$ cat src/rtl/mux_pkg.sv
// Shared encodings and helpers for the round-robin / fixed-priority mux.
package mux_pkg;

    localparam int MODE_RR    = 0;
    localparam int MODE_FIXED = 1;

    // Width of a channel index; a single channel still gets a 1-bit index.
    function automatic int idx_width(input int n);
        return (n <= 1) ? 1 : $clog2(n);
    endfunction

endpackage

$ cat src/rtl/rr_arbiter.sv
// Combinational arbiter: one-hot grant plus its index over a request vector.
// MODE_RR searches upward from ptr+1 with wrap; MODE_FIXED lets the lowest index win.
module rr_arbiter
    import mux_pkg::*;
#(
    parameter int CHANNELS = 4,
    parameter int MODE     = MODE_RR
) (
    input  logic [CHANNELS-1:0]            req,
    input  logic [idx_width(CHANNELS)-1:0] ptr,
    output logic [CHANNELS-1:0]            grant,
    output logic [idx_width(CHANNELS)-1:0] grant_idx
);

    localparam int          IW = idx_width(CHANNELS);
    localparam int unsigned N  = CHANNELS;

    int unsigned idx;
    logic        found;

    // Scan candidates in search order and take the first requester.
    always_comb begin
        grant     = '0;
        grant_idx = '0;
        found     = 1'b0;
        idx       = 0;
        for (int unsigned k = 0; k < N; k++) begin
            if (MODE == MODE_FIXED)
                idx = k;
            else
                idx = (32'(ptr) + 32'd1 + k) % N;
            if (!found && req[idx]) begin
                grant[idx] = 1'b1;
                grant_idx  = IW'(idx);
                found      = 1'b1;
            end
        end
    end

endmodule

$ cat src/rtl/mux_arb_rr.sv
// N-to-1 valid/ready multiplexer with a single registered output stage.
// Arbitration is delegated to rr_arbiter; all state lives here.
module mux_arb_rr
    import mux_pkg::*;
#(
    parameter int WIDTH    = 5,
    parameter int CHANNELS = 4,
    parameter int MODE     = MODE_RR
) (
    input  logic                            clk,
    input  logic                            rst_n,
    input  logic [CHANNELS*WIDTH-1:0]       in_data,
    input  logic [CHANNELS-1:0]             in_valid,
    output logic [CHANNELS-1:0]             in_ready,
    output logic [WIDTH-1:0]                out_data,
    output logic [idx_width(CHANNELS)-1:0]  out_chan,
    output logic                            out_valid,
    input  logic                            out_ready
);

    localparam int          IW = idx_width(CHANNELS);
    localparam int unsigned N  = CHANNELS;

    logic                load_en;
    logic [CHANNELS-1:0] req;
    logic [IW-1:0]       last_grant;
    logic [IW-1:0]       grant_idx;
    logic [WIDTH-1:0]    sel_data;
    logic                xfer;

    assign load_en = !out_valid || out_ready;
    // Requests are masked during reset and while the output stage is blocked,
    // so the arbiter grant can drive in_ready directly.
    assign req     = (rst_n && load_en) ? in_valid : '0;
    assign xfer    = |in_ready;

    rr_arbiter #(
        .CHANNELS (CHANNELS),
        .MODE     (MODE)
    ) u_arb (
        .req       (req),
        .ptr       (last_grant),
        .grant     (in_ready),
        .grant_idx (grant_idx)
    );

    // AND-OR select of the granted channel's word.
    always_comb begin
        sel_data = '0;
        for (int unsigned i = 0; i < N; i++)
            sel_data = sel_data | (in_data[i*WIDTH +: WIDTH] & {WIDTH{in_ready[i]}});
    end

    // Output register and round-robin pointer.
    always_ff @(posedge clk) begin
        if (!rst_n) begin
            out_valid  <= 1'b0;
            out_data   <= '0;
            out_chan   <= '0;
            last_grant <= IW'(CHANNELS - 1);
        end else if (xfer) begin
            out_valid <= 1'b1;
            out_data  <= sel_data;
            out_chan  <= grant_idx;
            if (MODE == MODE_RR)
                last_grant <= grant_idx;
        end else if (out_ready) begin
            out_valid <= 1'b0;
        end
    end

endmodule

$ cat config.mk
export PLATFORM = ihp-sg13g2
export DESIGN_NAME = mux_arb_rr
export DESIGN_NICKNAME = d
export VERILOG_FILES = /design/src/rtl/mux_pkg.sv /design/src/rtl/rr_arbiter.sv /design/src/rtl/mux_arb_rr.sv
export SDC_FILE = /design/constraint.sdc
export NUM_CORES = 1
export LEC_CHECK = 0
export BUFFER_PORTS_ARGS = -buffer_cell sg13g2_buf_2
export CORE_AREA = 18 18 81 84
export DETAILED_ROUTE_END_ITERATION = 12
export DIE_AREA = 0 0 99 102
export SLEW_MARGIN = 25
export SYNTH_ARGS = -nofsm -noshare
export SYNTH_HDL_FRONTEND = slang
export SYNTH_SLANG_ARGS = --single-unit
export TNS_END_PERCENT = 1
$ cat constraint.sdc
create_clock -name clk -period 1.4 [get_ports clk]
set_input_delay 0 -clock clk [delete_from_list [all_inputs] [get_ports clk]]
set_output_delay 0 -clock clk [all_outputs]
set_load 0.005 [all_outputs]
; ---- Word level (Yosys, flattened, before mapping)
; Index checks and enable logic that the tools add are counted.
[classes]
n_addsub = 4
magnitude_cmp = 8
muxes = 30
bitwise = 10
n_reduce_logical = 15
[op_table]
columns = op, count
row1 = 5-bit AND, 4
row2 = 4-bit two-way mux, 5
row3 = 5-bit bitwise OR, 3
row4 = 1-bit two-way mux, 13
row5 = "2-bit by 3-bit < comparator with 1-bit output, second input constant", 4
row6 = 4-bit bitwise OR, 3
row7 = 1-bit binary-select mux with 2-bit select, 4
row8 = 1-bit demux with 2-bit select, 4
row9 = "2-bit by 1-bit >= comparator with 1-bit output, second input constant", 4
row10 = 1-bit logical AND, 8
row11 = 2-bit two-way mux, 4
row12 = "2-bit by 1-bit adder with 2-bit output, second input constant", 2
row13 = "2-bit adder, second input constant", 2
row14 = 1-bit zero test, 4
row15 = 4-bit OR reduction, 1
row16 = 2-bit nonzero test, 1
row17 = 1-bit logical OR, 1
[word_totals]
regBits = 10
input_bits = 27
out_inout_bits = 12
word_cells = 71

; ---- Longest topological paths before layout
; Gate-level depths: netlist of the first run.
[logic_depth]
ltp_word = 20
mapped_depth = 8
ltp_nobuf = 6

; ---- Modules after synthesis
; From an unflattened synthesis of the first run, not the netlist that was laid out.
[hier_totals]
hier_cells = 85
area_unflattened_um2 = 1217.3
[modules_own_cells]
columns = mod, n_inst, cells_per_inst, area_per_inst_um2, seq_area_each_um2
row1 = mux_arb_rr, 1, 52, 910.6, 489.9
row2 = rr_arbiter, 1, 33, 306.6, 0.0

; ---- Worst setup path before layout of the first run
; OpenSTA, ideal clock, no wires.
[synth_timing]
path_kind = register -> register
start = reg last_grant[1]
end = reg out_data[0]
setup_time_ns = 0.138
t_arrival_ns = 0.975
required_ns = 1.262
path_slack_ns = 0.287
path_stages_with_launch = 9
path_buffers = 2
synth_period_minus_slack_ns = 1.113
cell_sequence = dfrbpq_1 -> buf_8 -> inv_1 -> nor2_1 -> nor4_2 -> or2_1 -> buf_8 -> nor2_1 -> a221oi_1
[synth_between]
word_cells_on_any_way = 56
classes_between = 4 x add/sub / 8 x order compare / 23 x mux / 10 x bitwise / 11 x reduce/logical
[synth_lines]
columns = element, line
row1 = "start, declared", mux_arb_rr.sv:26  ; logic [IW-1:0] last_grant;
row2 = "start signal, assigned", mux_arb_rr.sv:60  ; last_grant <= IW'(CHANNELS - 1);
row3 = "start signal, assigned", mux_arb_rr.sv:66  ; last_grant <= grant_idx;
row4 = 2-bit by 1-bit adder with 2-bit output *, rr_arbiter.sv:31  ; idx = (32'(ptr) + 32'd1 + k) % N;
row5 = branches (longest 11 deep; another with 2-bit by 3-bit < comparator with 1-bit output), --
row6 = 4-bit two-way mux *, rr_arbiter.sv:32  ; if (!found && req[idx]) begin
row7 = named net in_ready[2], mux_arb_rr.sv:14  ; output logic [CHANNELS-1:0] in_ready,
row8 = 5-bit AND, mux_arb_rr.sv:51  ; sel_data = sel_data | (in_data[i*WIDTH +: WIDTH] & {WIDTH{in_ready[i]}});
row9 = 5-bit bitwise OR (2 in series), mux_arb_rr.sv:51
row10 = "end signal, assigned", mux_arb_rr.sv:63  ; out_data <= sel_data;
row11 = "end, declared", mux_arb_rr.sv:15  ; output logic [WIDTH-1:0] out_data,
; Mark *: on every way through the listed nets, which the timed path passes. The select of a mux whose other input is x is not followed.
; A chain may end at the register's enable or synchronous reset.

; ---- Worst setup path after layout of the first run
[layout_timing]
start = reg last_grant[1]
end = reg out_data[1]
[layout_between]
elab_chain_len = 17
word_cells_on_any_way = 56
classes_between = 4 x add/sub / 8 x order compare / 23 x mux / 10 x bitwise / 11 x reduce/logical
[layout_lines]
columns = element, line
row1 = 2-bit by 1-bit adder with 2-bit output *, rr_arbiter.sv:31
row2 = branches (longest 11 deep; another with 2-bit by 3-bit < comparator with 1-bit output), --
row3 = 4-bit two-way mux *, rr_arbiter.sv:32
row4 = 5-bit AND, mux_arb_rr.sv:51
row5 = 5-bit bitwise OR (3 in series), mux_arb_rr.sv:51
; Every way passes the cells marked *. The select of a mux whose other input is x is not followed.

==> results.md, run 1 <==
- Max Clock Skew: between 0.002 and 0.003 ns
- Worst EP required: 1.41 ns
- Clock buffer depth: 2
- Power Density: between 400 and 500 nW/µm²
- Max Cap Viol: 0
- Synth area leader: dfrbpq_1
- Routed vias: between 800 and 900
- # DRC: 0
- RSZ-0062 raised after global routing: false
- WL Metal2: 1.977 mm
- Synth top cells by count: 14 x nor2_1, 12 x nand3_1, 10 x dfrbpq_1
- Hold Fails Final Rpt: 0
- Routed vias/inst: approximately 5.6
- Worst Max-Slew Pin Slew: 0.2059 ns
- Mean Syn Cell Area: 13.85 µm²
- Slew headroom: slightly above 90%
- Routed length on Metal4: 48 µm
- Starting Density: about a third
- Post-Syn Instances: 101
- Endpoints failing setup: 0
- Worst Setup Path Type: reg2reg
- YS warnings: 1
- Crit-path max cell delay: roughly 0.24 ns
- DRT Wirelength: approximately 3.7 mm
- Iter 0 DRT Violations: 53
- Antenna-violating nets left: 0
- CTS Sinks: 10
- Mapped cell area: 1399 µm²
- Crit-path max FO: 7
- GRT Util Overall: 5.215%
- Crit path arrival time: about 1.3 ns
- R2r setup slk: between 0.1 and 0.15 ns
- Core Area: between 4000 and 5000 µm²
- Filler cells: ~270
- Crit path top cell by count: and2_1
- Wirelength per Cell: around 24 µm
- # H-tree levels: 1
- Setup TNS Final: 0 ns
- Sequential element share of the synthesized area: between 30% and 40%
- CTS Root Cell: buf_2
- Fmax: 0.7818 GHz
- Crit-path cells: buf_1 -> and2_1 -> o21ai_1 -> and2_1 -> a21o_1 -> nand2_2 -> a221oi_1
- Critical path buffer and inverter count: 1
- Initial antenna violation count: 0
- Fin nets: between 150 and 200
- Post-synth top area share: about a third
- Static Leakage: ~140 nW
- TritonCTS clock tree: done
- DR pass1 iterations: 4
- CP Launch Type: flip-flop
- Final min period: 1.279 ns
- Worst skew pair latency: ~0.15 ns
- Final HPWL from detailed placement: slightly above 3 mm
- Fin. max-slew vios: 0
- Share of layout cells above drive strength 1: 31.82%
- Max-fanout violation count: 0
- Die width: between 90 and 100 µm
- Die Y: 102 µm
- Reg clk slew, reported paths: about 0.060 ns
- Vias in the first global route: 881
- First-pass GRT wire length: approximately 5.8 mm
- Std cell rows: 17
- Yosys cell types: 24
- Period utilization: 91.37%
- Tap cells: 0
- Largest cells by area after synthesis: dfrbpq_1 35%, nand3_1 7.8%, nor2_1 7.3%, a221oi_1 5.2%, o21ai_1 5.2%
- Placer's final routability congestion estimate: approximately 0.58
- Port Buf Inserts: 38
- Total global routing overflow: 0
- Largest net degree at the start of global routing: 9
- CP max-delay cell: dfrbpq_1
- Routed wl Metal3: ~1.7 mm
- Synth Register Bits: 10
- Hold/Removal Path Class: in2reg
- Kind of cell adding the most delay to the critical path: compound AO/OA/AOI/OAI gates
- Element type at the critical path end: flip-flop
- Final Core Density: between 40% and 50%
- Top-count cell post-synth: nor2_1
- Antenna cells: 0
- Outcome: finished, final reports clean
- VDD IR max: roughly 1.4 mV
- Top FF cell, synth: dfrbpq_1
- Top Ports: 39
- TritonCTS Buffers: 3
- Die area: 10100 µm²
- Area growth from synthesis to layout: 31.26%
==> path summary, 6_finish.rpt <==
kind,startpoint,endpoint,cells after the start
max,last_grant[1],out_data[1],7
min,rst_n,last_grant[0],2
max reg2reg,last_grant[1],out_data[1],7
min reg2reg,out_chan[0],out_chan[0],2
==> report_power, final <==
group / switching (mW) / internal [mW] / total (mW)
Sequential: 0.0194 / 0.434 / 0.453
Combinational: 0.111 / 0.103 / 0.214
Clock: 0.0548 / 0.0426 / 0.0975
==> cell usage in the layout (no fill, tap or decap), types with 3 or more instances in the layout <==
master     n
nor2_1    13
and2_1     3
a221oi_1   5
o21ai_1    8
buf_2     41
inv_1      4
nor2b_1    4
tiehi     10
dfrbpq_1  10
nand3_1   12
buf_1      6
a21oi_1    3
a22oi_1    6
and3_1     5
nand2_1    9
==> registers in the layout, indices dropped and copies added (netlist names) <==
name        cells
last_grant      2
out_valid       1
out_data        5
out_chan        2
==> logic make-up after synthesis <==
kind of cell / count (synthesis) / synth area share, %
other: 1 / 0.5189
buffers and inverters: 8 / 7.005
multiplexers: 1 / 1.297
AO/OA/AOI/OAI: 25 / 19.57
AND/OR/NAND/NOR: 56 / 36.58
flip-flops: 10 / 35.03
==> repair_timing <==
action	in CTS	in global routing
hold buffers	0	0
setup buffers	0	1
setup endpoints to repair	0	5
gates resized for setup	0	2
==> routing by layer <==
layer | part of all wire [%] | GRT usage (%)
Metal2 | 54 | 13.21
Metal3 | 45 | 8.138
Metal4 | 1.3 | 0
Metal5 | 0 | 0
==> per-stage QoR <==
step	cells	setup slack [ns]	area, µm²	hold slack (ns)	power, mW
floorplan	110	0.2872	1464	0.06865	0.5890
global placement	151	0.1567	1784	0.2091	0.6651
detailed placement	151	0.06467	1784	0.2114	0.6690
CTS	154	0.04632	1811	0.04489	0.7646
global route	154	0.009510	1836	0.05365	0.8099
finish	154	0.1209	1836	0.04436	0.7649
==> cell type report <==
cell class	instances	area (µm²)	share of cell area, %
Clock buffer	3	27.22	1.482
Multi-Input combinational cell	82	812.9	44.27
Inverter	4	21.77	1.186
Sequential cell	10	489.9	26.68
Timing Repair Buffer	45	411.9	22.43
Tie cell	10	72.58	3.953
(Power assumes the default switching activity.)
==> inputs of run 2 (changes only) <==
BUFFER_PORTS_ARGS = -buffer_cell sg13g2_buf_4   (was -buffer_cell sg13g2_buf_2)
clock period = 1.51 ns   (was 1.4 ns; I/O delays follow)
==> run 2 against run 1 <==
Against the previous run: critical path depth up 1; clock skew down 0.0011 ns; global-route usage up 0.24 points; count of clock-buffer cells in the layout unchanged.
==> results.md, run 2 (same netlist as run 1, synthesis figures left out) <==
- Top flop regs: out_data: 5 flops, last_grant: 2 flops, out_chan: 2 flops
- Sw Share: between 20% and 30%
- DR pass1 iterations: 4
- CTS Root Cell: buf_2
- VDD IR max: around 2.4 mV
- Commonest non-fill, non-tap cell in the layout: buf_4
- CTS Sinks: 10
- Grt Metal4 use: 0%
- CP max-delay cell: dfrbpq_1
- First-pass GRT wire length: between 6 and 7 mm
- Endpoints failing setup: 0
- Area growth from synthesis to layout: 44.62%
- Crit-path cells: buf_1 -> nor2b_1 -> o21ai_1 -> nand3_1 -> a21o_1 -> buf_1 -> nand3_1 -> and2_1
- Net Switching: around 170 µW
- Comb power frac: roughly 30%
- Metal2 Resource Use GR: between 10 and 15%
- Tap cells: 0
- Slew headroom: between 80% and 90%
- TritonCTS Buffers: 3
- Largest net degree at the start of global routing: 9
- Vias in the first global route: 931
- Antenna cells: 0
- Internal power: between 500 and 600 µW
- Std cell rows: 17
- Commonest cells after routing, fill and taps aside: 38 x buf_4, 13 x nor2_1, 12 x nand3_1, 10 x dfrbpq_1, 10 x tiehi
- Post-DP Area: ~2000 µm²
- Fin. max-slew vios: 0
- Worst Max-Slew Pin Slew: 0.2740 ns
- Power Density: approximately 370 nW/µm²
- Max-fanout violation count: 0
- Reg2reg path depth: 8
- Largest register FFs: 5
- CP Launch Type: flip-flop
- # H-tree levels: 1
- GRT Util Overall: roughly 5.5%
- Total power: ~740 µW
- Initial antenna violation count: 0
- Element type at the critical path end: flip-flop
- Hold Fails Final Rpt: 0
- Reg clk slew, reported paths: approximately 0.060 ns
- Die width: around 99 µm
- Sequential power share: roughly 57%
- Worst Setup Path Type: reg2reg
- Worst skew pair latency: 0.16 ns
- Clock buffer depth: 2
- Final HPWL from detailed placement: 3.168 mm
- Crit-path max FO: 7
- R2r setup slk: roughly 0.21 ns
- # DRC: 0
- DRT Wirelength: ~3.7 mm
- Reg-to-Reg End: out_valid
- Clk pwr share: between 10% and 20%
- Top reg by flops: out_data
- Starting Density: a little over a third
- Crit-path max cell delay: around 0.25 ns
- Placer's final routability congestion estimate: about 0.58
- GR peak layer: Metal2
- Hold/Removal Path Class: in2reg
- Setup TNS Final: 0 ns
- PnR worst setup slack: 0.2116 ns
- TritonCTS clock tree: done
- Worst Hold End: last_grant[0]
- Routed vias/inst: roughly 5.7
- RSZ-0062 raised after global routing: false
- Period utilization: 85.99%
- Post-route cell area: 2023 µm²
- Antenna-violating nets left: 0
- Global-route track usage on Metal3: 8.807%
- Die area: 10100 µm²
- Fin nets: between 150 and 200
- Worst EP required: ~1.6 ns
- Share of layout cells above drive strength 1: a little under a third
- Crit path arrival time: between 1 and 1.5 ns
- Static Leakage: about 140 nW
- Top Ports: 39
- Final min period: between 1 and 1.5 ns
- Hold_buf cts: 0
- Routed vias: roughly 880
- Wirelength per Cell: between 20 and 25 µm
- Hold path cells: 2
- FF-to-FF Start: last_grant[1]
- Total global routing overflow: 0
- Pre-CTS setup slack: roughly 0.17 ns
- Max Clock Skew: between 0.0015 and 0.002 ns
- Core Area: ~4000 µm²
- Iter 0 DRT Violations: 50
- Hold path startpoint: rst_n
- Max Cap Viol: 0
- Fmax: between 0.7 and 0.8 GHz
- Outcome: finished, final reports clean
- Die Y: about 100 µm
- Port Buf Inserts: 38
==> run 2: cell types whose count changed in the layout (fill, tap and decap cells not counted) <==
cell / delta
buf_4: +38
buf_2: -37
a21oi_1: +1
a21oi_2: -1
buf_8: -1
==> run 2: layout make-up <==
cell class                 count  area, µm²
fill                         240       1987
multi-input combinational     82      807.4
timing repair buffer          45      604.2
sequential                    10      489.9
tie                           10      72.58
clock buffer                   3      27.22
inverter                       4      21.77
==> run 2: timing repair <==
| item | in CTS | in global routing |
|---|---|---|
| endpoints found under the setup margin | 0 | 2 |
| gates resized for setup | 0 | 1 |
| setup buffers | 0 | 2 |
| hold endpoints to repair | 0 | 0 |
==> run 2: worst max-delay path: cells and delay by family, from the launching register on <==
kind,cells,cell delay (ns)
flip-flops,1,0.25
AO/OA/AOI/OAI,2,0.35
AND/OR/NAND/NOR,4,0.33
buffers and inverters,2,0.27
==> run 2: how the worst max path moves through the flow <==
stage / start / slack [ns] / endpoint / depth (start not counted)
after floorplan: last_grant[1] / 0.40 / out_data[0] / 8
after global placement: last_grant[1] / 0.23 / out_data[1] / 7
after detailed placement: last_grant[1] / 0.17 / out_data[1] / 7
after CTS: last_grant[1] / 0.15 / out_data[1] / 7
after global routing: last_grant[1] / 0.06 / out_data[2] / 8
final: last_grant[1] / 0.21 / out_valid / 8
==> run 2: routing by layer <==
layer	up-vias	wire (µm)
Metal1	466	-
Metal4	0	66
Metal3	14	1723
Metal2	397	1915
Metal5	-	0
==> run 2: per-stage QoR <==
| stage | cells | hold WS, ns | util [%] |
|---|---|---|---|
| 2_1_floorplan | 110 | 0.06865 | - |
| 3_3_place_gp | 149 | 0.1758 | 49.28 |
| 3_5_place_dp | 149 | 0.1745 | 49.28 |
| 4_1_cts | 152 | 0.007454 | 49.95 |
| 5_1_grt | 154 | 0.008392 | 50.45 |
| 6_report | 154 | 0.01144 | 50.45 |
==> run 2: power groups by stage <==
stage	Combinational, mW	Clock, mW	Sequential [mW]
3_3_place_gp	0.223	0	0.426
5_1_grt	0.251	0.105	0.424
3_5_place_dp	0.224	0	0.427
4_1_cts	0.225	0.0961	0.421
6_report	0.225	0.0926	0.421
2_1_floorplan	0.125	0	0.421
